### src/rtl/fetch_queue.sv
`default_nettype none
// ============================================================================
//  Module      : fetch_queue
//  Description : Instruction-fetch front end. Owns the PC, issues requests to a
//                synchronous instruction memory, buffers returned instructions
//                in a DEPTH-entry FIFO and hands them to decode over a
//                valid/ready handshake along with PC+2. Redirects flush the
//                queue and any in-flight fetch; a halt opcode stops fetch.
//                Optional macro FETCH_ERR_EN enables the sticky err flag.
//  Revision    : 1.0 - initial release
// ============================================================================
module fetch_queue #(
   parameter int          DEPTH    = 4,
   parameter logic [15:0] RESET_PC = 16'h0000,
   parameter logic [4:0]  HALT_OP  = 5'b00000
) (
   input  logic        clk,
   input  logic        rst,
   input  logic        redirect,
   input  logic [15:0] redirect_pc,
   output logic        imem_req,
   output logic [15:0] imem_addr,
   input  logic [15:0] imem_data,
   output logic        id_valid,
   input  logic        id_ready,
   output logic [15:0] id_instr,
   output logic [15:0] id_pc_plus2,
   output logic        halted,
   output logic        err
);

   localparam int AW = $clog2(DEPTH);
   localparam int CW = AW + 1;

   typedef enum logic [1:0] {
      RUN    = 2'd0,
      DRAIN  = 2'd1,
      HALTED = 2'd2
   } state_t;

   state_t          state;
   state_t          state_nx;
   logic [15:0]     pc;
   logic [15:0]     addr_q;
   logic            inflight;
   logic [CW-1:0]   count;
   logic [AW-1:0]   head;
   logic [AW-1:0]   tail;
   logic [31:0]     mem [DEPTH];

   logic            live;
   logic            take_redirect;
   logic [CW-1:0]   occupancy;
   logic            issue;
   logic            push;
   logic            pop;
   logic            is_halt;
   logic [31:0]     head_entry;

   // Once halted, redirects are ignored; otherwise a redirect overrides everything.
   assign live          = (state != HALTED);
   assign take_redirect = redirect && live;

   // Credit: entries queued plus the one possibly in flight never exceed DEPTH.
   assign occupancy = count + CW'(inflight);
   assign issue     = rst && (state == RUN) && !redirect && (occupancy < CW'(DEPTH));

   // A response is only kept while still running; in DRAIN it is younger than the halt.
   assign push    = inflight && !redirect && (state == RUN);
   assign is_halt = (imem_data[15:11] == HALT_OP);

   assign id_valid   = live && (count != '0);
   assign pop        = id_valid && id_ready && !take_redirect;
   assign head_entry = mem[head];

   assign imem_req    = issue;
   assign imem_addr   = issue ? pc : 16'h0000;
   assign id_instr    = id_valid ? head_entry[31:16] : 16'h0000;
   assign id_pc_plus2 = id_valid ? head_entry[15:0]  : 16'h0000;
   assign halted      = (state == HALTED);

   // State register for the run/drain/halted controller.
   always_ff @(posedge clk or negedge rst) begin
      if (!rst) state <= RUN;
      else      state <= state_nx;
   end

   // Next state: halt push enters DRAIN; last pop in DRAIN is the halt itself.
   always_comb begin
      state_nx = state;
      case (state)
         RUN: begin
            if (push && is_halt) state_nx = DRAIN;
         end
         DRAIN: begin
            if (redirect)                          state_nx = RUN;
            else if (pop && (count == CW'(1)))     state_nx = HALTED;
         end
         HALTED: begin
            state_nx = HALTED;
         end
         default: begin
            state_nx = RUN;
         end
      endcase
   end

   // PC, in-flight flag and address of the outstanding request.
   always_ff @(posedge clk or negedge rst) begin
      if (!rst) begin
         pc       <= RESET_PC;
         addr_q   <= 16'h0000;
         inflight <= 1'b0;
      end else if (take_redirect) begin
         pc       <= redirect_pc & 16'hFFFE;
         inflight <= 1'b0;
      end else begin
         inflight <= issue;
         if (issue) begin
            pc     <= pc + 16'd2;
            addr_q <= pc;
         end
      end
   end

   // Queue pointers and occupancy; a redirect empties the queue outright.
   always_ff @(posedge clk or negedge rst) begin
      if (!rst) begin
         head  <= '0;
         tail  <= '0;
         count <= '0;
      end else if (take_redirect) begin
         head  <= '0;
         tail  <= '0;
         count <= '0;
      end else begin
         if (push) tail <= tail + AW'(1);
         if (pop)  head <= head + AW'(1);
         case ({push, pop})
            2'b10:   count <= count + CW'(1);
            2'b01:   count <= count - CW'(1);
            default: count <= count;
         endcase
      end
   end

   // Queue storage holds {instruction, address+2}; data needs no reset.
   always_ff @(posedge clk) begin
      if (push && !take_redirect) mem[tail] <= {imem_data, addr_q + 16'd2};
   end

`ifdef FETCH_ERR_EN
   // Sticky error: misaligned redirect target, or an internal pop of an empty queue.
   always_ff @(posedge clk or negedge rst) begin
      if (!rst)
         err <= 1'b0;
      else if ((take_redirect && redirect_pc[0]) || (pop && (count == '0)))
         err <= 1'b1;
   end
`else
   assign err = 1'b0;
`endif

endmodule
`default_nettype wire
### config.mk
export PLATFORM = ihp-sg13g2
export DESIGN_NAME = fetch_queue
export DESIGN_NICKNAME = d
export VERILOG_FILES = /design/src/rtl/fetch_queue.sv
export SDC_FILE = /design/constraint.sdc
export NUM_CORES = 1
export LEC_CHECK = 0
export CAP_MARGIN = 5
export CORE_ASPECT_RATIO = 1.2
export CORE_MARGIN = 30
export CORE_UTILIZATION = 61
export CTS_CLUSTER_DIAMETER = 30
export CTS_CLUSTER_SIZE = 4
export DETAILED_ROUTE_END_ITERATION = 10
export DONT_BUFFER_PORTS = 1
export PLACE_DENSITY = 0.81
export SLEW_MARGIN = 20
export SYNTH_ARGS = -nofsm -noshare
export SYNTH_HDL_FRONTEND = slang
export SYNTH_SLANG_ARGS = --single-unit
### constraint.sdc
create_clock -name clk -period 1.9 [get_ports clk]
set_clock_uncertainty 0.2 [all_clocks]
set_input_delay 0.38 -clock clk [delete_from_list [all_inputs] [get_ports clk]]
set_output_delay 0.38 -clock clk [all_outputs]
set_load 0.01 [all_outputs]
After elaboration in Yosys (flattened, before gate mapping)
Memories as Yosys holds them, arrays and structs flattened.
Cells that the tools add are included.
{"block": "totals", "regBits": 42, "ram_bits": 128, "output_inout_bits": 52, "elab_cells": 66, "n_memories": 1}
{"memory": "mem", "words": 4, "width": 32, "read_ports": 1, "rd_clocked_by_memory_dff": 0, "wr": 1, "line": "49", "text": "logic [31:0] mem [DEPTH];"}
{"block": "op_classes", "n_addsub": 7, "n_lt_le_gt_ge": 1, "n_eq_ne": 8, "mux": 18, "n_bitwise": 1, "reduce_logical": 23}
{"op": "$mux 16", "count": 5}
{"op": "$add 16x2->16 const B", "count": 2}
{"op": "$mux 2", "count": 7}
{"op": "$logic_and 1x1->1", "count": 12}
{"op": "$pmux 2 s3", "count": 1}
{"op": "$pmux 3 s2", "count": 1}
{"op": "$reduce_bool 2->1", "count": 3}
{"op": "$reduce_bool 3->1", "count": 2}
{"op": "$logic_not 5->1", "count": 1}
{"op": "$add 2x1->2 const B", "count": 2}
{"op": "$eq 2x1->1 const B", "count": 2}
{"op": "$eq 2x2->1 const B", "count": 2}
{"op": "$reduce_and 2->1", "count": 2}
{"op": "$add 3x1->3", "count": 1}
{"op": "$add 3x1->3 const B", "count": 1}
{"op": "$eq 3x1->1 const B", "count": 1}
{"op": "$lt 3x3->1 const B", "count": 1}
{"op": "$mux 1", "count": 3}
{"op": "$mux 3", "count": 1}
{"op": "$ne 3x3->1 const B", "count": 1}
{"op": "$sub 3x1->3 const B", "count": 1}
{"op": "$logic_not 1->1", "count": 2}
{"op": "$logic_not 2->1", "count": 1}
{"op": "$ne 2x1->1 const B", "count": 1}
{"op": "other kinds (2)", "count": 2}

Longest topological paths before layout
Gate-level depths: netlist of run 1.
{"block": "depth", "depth_word": 8, "ltp_mapped": 10}

Worst setup path before layout of run 1
Ideal clock, no wire load.
{"block": "synth_timing", "path_type": "input to output", "from": "input port redirect", "to": "output port imem_addr[11]", "arrival_time_ns": 1.199, "required_time_ns": 1.320, "setup_slack_ns": 0.121, "stages": 8, "path_buffers": 4, "path_cell_list": "buf_4 > nor3_2 > and2_1 > and2_1 > buf_2 > buf_4 > buf_8 > and2_1"}
{"block": "synth_via", "elab_chain_cells": 4}
{"element": "start, declared", "line": "19", "text": "input logic redirect,"}
{"element": "$logic_not 1->1", "line": "66", "text": "assign issue = rst && (state == RUN) && !redirect && (occupancy < CW'(DEPTH));"}
{"element": "$logic_and 1x1->1 (2 in series)", "line": "66"}
{"element": "named net imem_req", "line": "21", "text": "output logic imem_req,"}
{"element": "$mux 16", "line": "77", "text": "assign imem_addr = issue ? pc : 16'h0000;"}
{"element": "end, declared", "line": "22", "text": "output logic [15:0] imem_addr,"}
The timed path passes the listed nets, and every way through them passes these cells.

Final worst setup path of run 1
{"block": "layout_timing", "from": "register inflight", "to": "output port imem_addr[9]"}
{"block": "layout_via", "elab_chain_cells": 4}
{"element": "start, declared", "line": "45", "text": "logic inflight;"}
{"element": "start signal, assigned", "line": "118", "text": "inflight <= issue;"}
{"element": "$add 3x1->3", "line": "65", "text": "assign occupancy = count + CW'(inflight);"}
{"element": "$lt 3x3->1", "line": "66"}
{"element": "$logic_and 1x1->1", "line": "66"}
{"element": "named net imem_req", "line": "21"}
{"element": "$mux 16", "line": "77"}
The timed path passes the listed nets, and every way through them passes these cells.

==> results of run 1 <==
[layer usage]
| layer | vias to the layer above | wire [um] |
|---|---|---|
| Metal5 | - | 24 |
| Metal3 | 160 | 11500 |
| Metal2 | 2700 | 16200 |
| Metal4 | 4 | 1300 |
| Metal1 | 2919 | - |
[kinds of logic after synthesis]
logic type,after synthesis
XOR/XNOR,29
AO/OA/AOI/OAI,97
flip-flops,164
buffers and inverters,70
other,2
AND/OR/NAND/NOR,209
multiplexers,113
[metrics by stage]
stage	instance area [um2]	worst slack (ns)	utilization	hold slack, ns
2_1_floorplan	15500	0.121	-	0.0623
3_3_place_gp	15400	0.158	0.659	0.0713
3_5_place_dp	15400	0.139	0.659	0.0783
4_1_cts	17500	-0.0434	0.750	0.00881
5_1_grt	17700	-0.0153	0.758	0.00994
6_report	17700	0.0580	0.758	0.0287
[critical path, cell delays in order (launching register included)]
cell      delay (ns)
dfrbpq_2        0.22
nand3_1         0.11
xor2_1          0.14
and2_2          0.17
buf_4           0.13
and2_1          0.14
[flip-flops by register name (all words and copies together), names as in the netlist]
name      cells
tail          2
head          2
count         3
inflight      1
state         2
mem         124
pc           15
addr_q       15
[worst max path at each step]
stage	from	endpoint	slack, ns
final	inflight	imem_addr[9]	0.06
after global routing	inflight	imem_addr[12]	-0.02
after CTS	state[0]	id_pc_plus2[8]	-0.04
after detailed placement	redirect	mem[0][21]	0.14
after global placement	redirect	mem[0][23]	0.16
after floorplan	redirect	imem_addr[11]	0.12
[power breakdown]
group          total, W  internal (W)  switching [W]
clock           0.00364       0.00250        0.00114
combinational  0.000482      0.000306       0.000176
sequential      0.00480       0.00474      0.0000668
total           0.00892       0.00754        0.00138
[final cells by class]
type / instances / area [um2]
Inverter: 10 / 56.2
Clock inverter: 4 / 21.8
Multi-Input combinational cell: 448 / 5860
Sequential cell: 164 / 8040
Tie cell: 127 / 922
Clock buffer: 49 / 1500
Timing Repair Buffer: 126 / 1320
Fill cell: 910 / 5660
[cell usage in the layout (no fill, tap or decap), types with 12 or more instances in the layout]
master           n
nor2_1          41
a21oi_1         39
tiehi          124
o21ai_1         51
and2_1          29
mux2_1          82
and2_2          21
dfrbpq_1       159
xor2_1          22
dlygate4sd3_1   33
nand2_1         53
nand3_1         18
nand4_1         14
mux4_1          31
buf_1           72
buf_8           35
buf_16          16
buf_2           12
inv_1           13
[what timing repair did]
action | CTS | global route
hold buffers | 33 | 0
endpoints found under the hold margin | 126 | 0
pin swaps | 2 | 6
gates resized for setup | 17 | 29
setup buffers | 2 | 4
setup endpoints to repair | 42 | 44
==> results.cfg, run 1 <==
[critical_path]
required_ns = 1.32
worst_ep_arrival_time_ns = 1.26
cp_max_fo = 8
reg2reg_from = addr_q[1]
endpoint_kind = primary output
worstSetupStartpointType = flop
critical_path_class = reg -> out
rrSetupSlack_ns = 0.17
r2r-end = mem[0][14]
reg2reg_depth = 5

[logic_synthesis]
synthSimpleGateAreaFrac = 0.124
synth-compound-area-share = 0.0618
synth-seq-cells = 164
synth_comb_area_leader = multiplexers
yosys.area.top_type = dfrbpq_1
synth_xor_area_frac = 0.0288
ys_types = 36
syn_inst = 684
syn_area_um2 = 14600
synth.area.mux_share = 0.183
synth_most_common_cell = dfrbpq_1
synthTopCellsByCount = 164 x dfrbpq_1, 82 x mux2_1, 54 x nand2_1, 51 x o21ai_1, 49 x and2_1
synth_top_area_share = 0.549
ys.flop_type = dfrbpq_1
yosysWarnings = 1
avgSynthCellArea_um2 = 21.4
synth_top_cells_by_area = dfrbpq_1 55%, mux2_1 10%, mux4_1 8.1%, o21ai_1 3.2%, and2_1 3.0%
seq_area_frac_synth = 0.549

[floorplan]
dieWidth_um = 201
ios = 88
num_rows = 44
die-area_um2 = 46200
coreArea_um2 = 23400
initial_core_util = 0.625
die_h_um = 230
tapCellCount = 0

[clock_network]
ctsHtreeMaxLevel = 5
path_clk_slew_ns = 0.03
clock_latency_ns = 0.36
cts_buffer_depth = 3
cts_tree = done
clock-root-buffer = buf_8
clock-sinks = 164
cts_buffers = 49

[place]
portBuffers = 0
place_hpwl_mm = 20.1
dp_cells = 827
gp_congestion = 0.543

[sta]
drv_fanout = 1
finalSetupTns_ns = 0
fmax_mhz = 543
relSlewSlack = 0.857
tightestPinTransition_ns = 0.359
period_needed_ns = 1.84
setup_violations = 0
min_period_over_period = 0.969
drv_slew = 0
final_hold_viol_count = 0

[cells_and_area]
diodes = 0
stdcell_count = 928
fin_nets = 962
syn_to_final_growth_pct = 21.2
drive_gt1_frac = 0.111

[pwr]
peakVddDrop_mv = 21.2
p_per_area_nw_per_um2 = 503
leakage_nw = 486
finalPower_w = 0.00892

[global_route]
gr-usage-metal4 = 0.00232
grt.busiest_layer = Metal2
grt_use_total = 0.0829
grt_pass1_wl_mm = 43.2
grt_pass1_vias = 5906
grt_max_degree = 41
antenna_found_initial = 0
grt.metal2_usage = 0.223
overflow = 0
gr-usage-metal3 = 0.118

[route]
antenna_left = 0
viasPerCell = 6.23
drc_errors = 0
first_pass_iters = 4
vias = 5783
wirelength_mm = 29.0
drt_iter0_drc = 316
wl_per_cell_um = 31.2

[job]
maxCapViolations = 0

[worst_hold_path]
hold_path_end = pc[3]
worstHoldPathType = in -> reg
holdPathStages = 3
min-delay-start = redirect

[outcome]
violations = max-fanout violations
status = finished, violations left
Note: power is estimated with default switching activity, not from simulation.
==> run 2, diff against run 1 <==
- CTS_BUF_LIST: default -> sg13g2_buf_4
==> results.cfg, run 2 (synthesis results as in run 1) <==
[outcome]
status = finished, violations left
violations = max-fanout violations

[place]
dp_cells = 827
gp_congestion = 0.543
portBuffers = 0
place_hpwl_mm = 20.1
dpl_worst_slack_ns = 0.139

[route]
viasPerCell = 6.17
drc_errors = 0
vias = 5768
antenna_left = 0
routed-wl-metal3_mm = 11.3
wirelength_mm = 28.2
first_pass_iters = 4
drt_iter0_drc = 305
metal4_length_um = 875
wl_per_cell_um = 30.2
wl_metal2_mm = 16.0

[cells_and_area]
syn_to_final_growth_pct = 16.9
layout_commonest_cell = dfrbpq_1
most-common-layout-cells = 157 x dfrbpq_1, 124 x tiehi, 82 x mux2_1, 75 x buf_1, 55 x buf_4
fin_nets = 969
top_regs = mem (124), addr_q (15), pc (15)
stdcell_count = 935
drive_gt1_frac = 0.126
fin_util = 0.731
top_register = mem
diodes = 0
largest_reg_flops = 124

[pwr]
leakage_nw = 502
p_per_area_nw_per_um2 = 414
finalPower_w = 0.00707
peakVddDrop_mv = 4.39

[global_route]
grt_use_total = 0.0798
grt_pass1_wl_mm = 41.8
grt_max_degree = 41
antenna_found_initial = 0
grt_pass1_vias = 5813
overflow = 0

[sta]
relSlewSlack = 0.888
drv_fanout = 1
period_needed_ns = 1.86
min_period_over_period = 0.980
finalSetupTns_ns = 0
final_hold_viol_count = 0
layout_setup_ws_ns = 0.0375
fmax_mhz = 537
drv_slew = 0
tightestPinTransition_ns = 0.281
rsz0062_at_grt = yes
setup_violations = 0

[critical_path]
required_ns = 1.32
reg2reg_depth = 8
crit_start = count[1]
endpoint_kind = primary output
critical_path_class = reg -> out
cp_max_fo = 8
r2r-end = mem[1][8]
rrSetupSlack_ns = 0.23
worst_ep_arrival_time_ns = 1.28
crit_path_end = imem_addr[8]
reg2reg_from = state[1]
worstSetupStartpointType = flop

[floorplan]
ios = 88
initial_core_util = 0.625
num_rows = 44
die_h_um = 230
tapCellCount = 0
die-area_um2 = 46200
dieWidth_um = 201
coreArea_um2 = 23400

[clock_network]
clock_latency_ns = 0.39
path_clk_slew_ns = 0.04
cts_buffers = 49
ctsHtreeMaxLevel = 5
clock-sinks = 164
cts_tree = done
clock-root-buffer = buf_4
cts_buffer_depth = 3

[worst_hold_path]
worstHoldPathType = in -> reg

[job]
maxCapViolations = 0
-- run 2: cell count changes in the layout (fill, tap and decap cells not counted), sizes merged --
| cell | before | now |
|---|---|---|
| buf | 142 | 148 |
| dlygate4sd3 | 33 | 34 |
-- run 2: worst min path at each step --
| stage | start | depth (start not counted) | end | slack, ns |
|---|---|---|---|---|
| 2_1_floorplan | mem[2][10] | 2 | mem[2][10] | 0.06 |
| 3_3_place_gp | mem[3][5] | 2 | mem[3][5] | 0.07 |
| 3_5_place_dp | mem[3][1] | 2 | mem[3][1] | 0.08 |
| 4_1_cts | imem_data[12] | 3 | state[0] | 0.02 |
| 5_1_grt | imem_data[12] | 3 | state[0] | 0.02 |
| 6_report | imem_data[12] | 3 | state[0] | 0.03 |
-- run 2: metrics by stage --
step / cell area (um2) / hold WS (ns)
after floorplan: 15500 / 0.0623
after global placement: 15400 / 0.0713
after detailed placement: 15400 / 0.0783
after CTS: 16800 / 0.0179
after global routing: 17100 / 0.0154
final: 17100 / 0.0328
-- run 2: cell type report --
cell class	count	area [um2]
flip-flops and latches	164	8050
fillers	964	6300
multi-input cells	448	5880
repair buffers	133	1450
tie cells	127	922
clock buffers	49	711
inverters	10	63.5
clock inverters	4	21.8
-- run 2: power breakdown --
group / total, W / internal, W / switching, W
logic: 0.000487 / 0.000312 / 0.000175
clock network: 0.00180 / 0.000948 / 0.000847
registers: 0.00479 / 0.00472 / 0.0000685
total: 0.00707 / 0.00598 / 0.00109
-- run 2: what timing repair did --
action,in CTS,in global routing
hold buffers,34,0
pin swaps,3,6
setup buffers,3,9
endpoints found under the setup margin,45,46
resized for setup,30,38
endpoints found under the hold margin,127,0
-- run 2: critical path, stage by stage, from the launching register on --
cell and delay [ns]:
dfrbpq_2 0.22, nand3_1 0.12, xor2_1 0.13, and2_2 0.19
buf_8 0.11, and2_2 0.12
-- run 2: routing by layer --
layer | part of all wire | track usage | vias up
Metal5 | 0.0015 | 0 | -
Metal4 | 0.031 | 0.00145 | 6
Metal3 | 0.40 | 0.115 | 155
Metal2 | 0.57 | 0.213 | 2670
Metal1 | - | - | 2937
==> run 3, diff against run 2 <==
- CAP_MARGIN: 5 -> default
- clock period: 1.9 -> 2 ns (I/O delays scaled with it)
==> results.cfg, run 3 (synthesis results as in run 1) <==
[critical_path]
max_stage_delay_ns = 0.23
cpLargestDelayFamily = simple AND/OR/NAND/NOR gates
path_cells = nor3_2, and2_1, and2_2, buf_2, and2_1
slowest_stage = dfrbpq_1
critical_path_class = reg -> out
required_ns = 1.40
crit_path_frequent_cell = and2_1
rrSetupSlack_ns = 0.31
worstSetupStartpointType = flop
endpoint_kind = primary output
r2r-end = mem[2][12]
worst-path-buf-inv = 1
reg2reg_depth = 5
reg2reg_from = addr_q[1]
worst_ep_arrival_time_ns = 1.31
cp_max_fo = 8

[global_route]
grt_max_degree = 41
grt_pass1_wl_mm = 42.8
antenna_found_initial = 0
grt_use_total = 0.0811
overflow = 0
grt_pass1_vias = 5973

[sta]
layout_setup_ws_ns = 0.0861
setup_violations = 0
drv_slew = 0
drv_fanout = 1
fmax_mhz = 522
min_period_over_period = 0.957
finalSetupTns_ns = 0
relSlewSlack = 0.862
period_needed_ns = 1.91
final_hold_viol_count = 0
tightestPinTransition_ns = 0.346

[clock_network]
path_clk_slew_ns = 0.04
clock-sinks = 164
cts_buffer_depth = 3
clock_latency_ns = 0.39
clock-root-buffer = buf_4
cts_buffers = 49
cts_tree = done
ctsHtreeMaxLevel = 5

[place]
portBuffers = 0
place_hpwl_mm = 20.1
gp_congestion = 0.542
dpl_worst_slack_ns = 0.165
dp_cells = 816

[pwr]
p_int_w = 0.00567
switchingPower_w = 0.00105
clkPwrFrac = 0.256
leakage_nw = 507
switching_share = 0.156
sequentialPowerShare = 0.677
finalPower_w = 0.00672
p_comb_frac = 0.067
p_per_area_nw_per_um2 = 397
peakVddDrop_mv = 9.42

[cells_and_area]
top_regs = mem (124), addr_q (15), pc (15)
syn_to_final_growth_pct = 15.8
stdcell_count = 924
layout_commonest_cell = dfrbpq_1
top_register = mem
fin_util = 0.724
fin_nets = 958
diodes = 0
most-common-layout-cells = 159 x dfrbpq_1, 124 x tiehi, 82 x mux2_1, 65 x buf_1
fillers = 994
largest_reg_flops = 124
drive_gt1_frac = 0.105

[floorplan]
num_rows = 44
coreArea_um2 = 23400
dieWidth_um = 201
ios = 88
tapCellCount = 0
die-area_um2 = 46200
die_h_um = 230
initial_core_util = 0.625

[worst_hold_path]
min-delay-start = redirect
worstHoldPathType = in -> reg
hold_path_end = count[1]
holdPathStages = 4

[route]
wirelength_mm = 28.3
antenna_left = 0
vias = 5819
viasPerCell = 6.30
drc_errors = 0
drt_iter0_drc = 298
first_pass_iters = 4
wl_per_cell_um = 30.6

[outcome]
status = finished, violations left
violations = max-fanout violations

[job]
maxCapViolations = 0
[run 3: changes by cell type in the layout (fill, tap and decap cells not counted), sizes merged]
cell and delta:
buf -11
[run 3: layout make-up]
class / instances / area, um2 / area share
multi-input combinational: 448 / 5840 / 0.345
sequential: 164 / 8040 / 0.475
tie: 127 / 922 / 0.0544
clock buffer: 49 / 711 / 0.0420
inverter: 10 / 58.1 / 0.00343
clock inverter: 4 / 21.8 / 0.00129
timing repair buffer: 122 / 1330 / 0.0786
[run 3: worst max path at each step]
stage | startpoint | endpoint | cells after the start
final | state[1] | imem_addr[7] | 5
after global routing | state[0] | id_pc_plus2[5] | 7
after CTS | head[0] | id_pc_plus2[3] | 4
after detailed placement | redirect | imem_addr[8] | 5
after global placement | redirect | imem_addr[3] | 5
after floorplan | redirect | imem_addr[11] | 8
[run 3: per-layer routing]
metal	wire length, um	part of all wire	vias to the layer above	track usage
Metal1	-	-	2919	-
Metal3	11400	0.40	180	0.116
Metal4	1150	0.041	2	0.00357
Metal5	49	0.0017	-	0
Metal2	15700	0.55	2718	0.217
[run 3: per-stage QoR]
stage / instance area [um2] / hold WS [ns]
6_report: 16900 / 0.0268
5_1_grt: 16900 / 0.00190
3_5_place_dp: 15400 / 0.0793
4_1_cts: 16700 / 0.0148
3_3_place_gp: 15400 / 0.0717
2_1_floorplan: 15500 / 0.0623
[run 3: worst min-delay path: cells and delay by family]
kind,cells,cell delay [ns]
AO/OA/AOI/OAI,2,0.06
AND/OR/NAND/NOR,2,0.10
[run 3: power groups by stage]
stage,Sequential [W],Clock [W],Combinational [W]
2_1_floorplan,0.00456,0,0.000359
3_5_place_dp,0.00460,0,0.000373
6_report,0.00455,0.00172,0.000453
4_1_cts,0.00455,0.00173,0.000438
5_1_grt,0.00455,0.00187,0.000476
3_3_place_gp,0.00460,0,0.000368
[run 3: repair_timing]
| item | 4_1_cts | 5_1_grt |
|---|---|---|
| setup buffers | 4 | 9 |
| setup endpoints to repair | 46 | 40 |
| hold buffers | 34 | 0 |
| resized for setup | 13 | 19 |
| endpoints found under the hold margin | 125 | 0 |
| pin swaps | 1 | 2 |
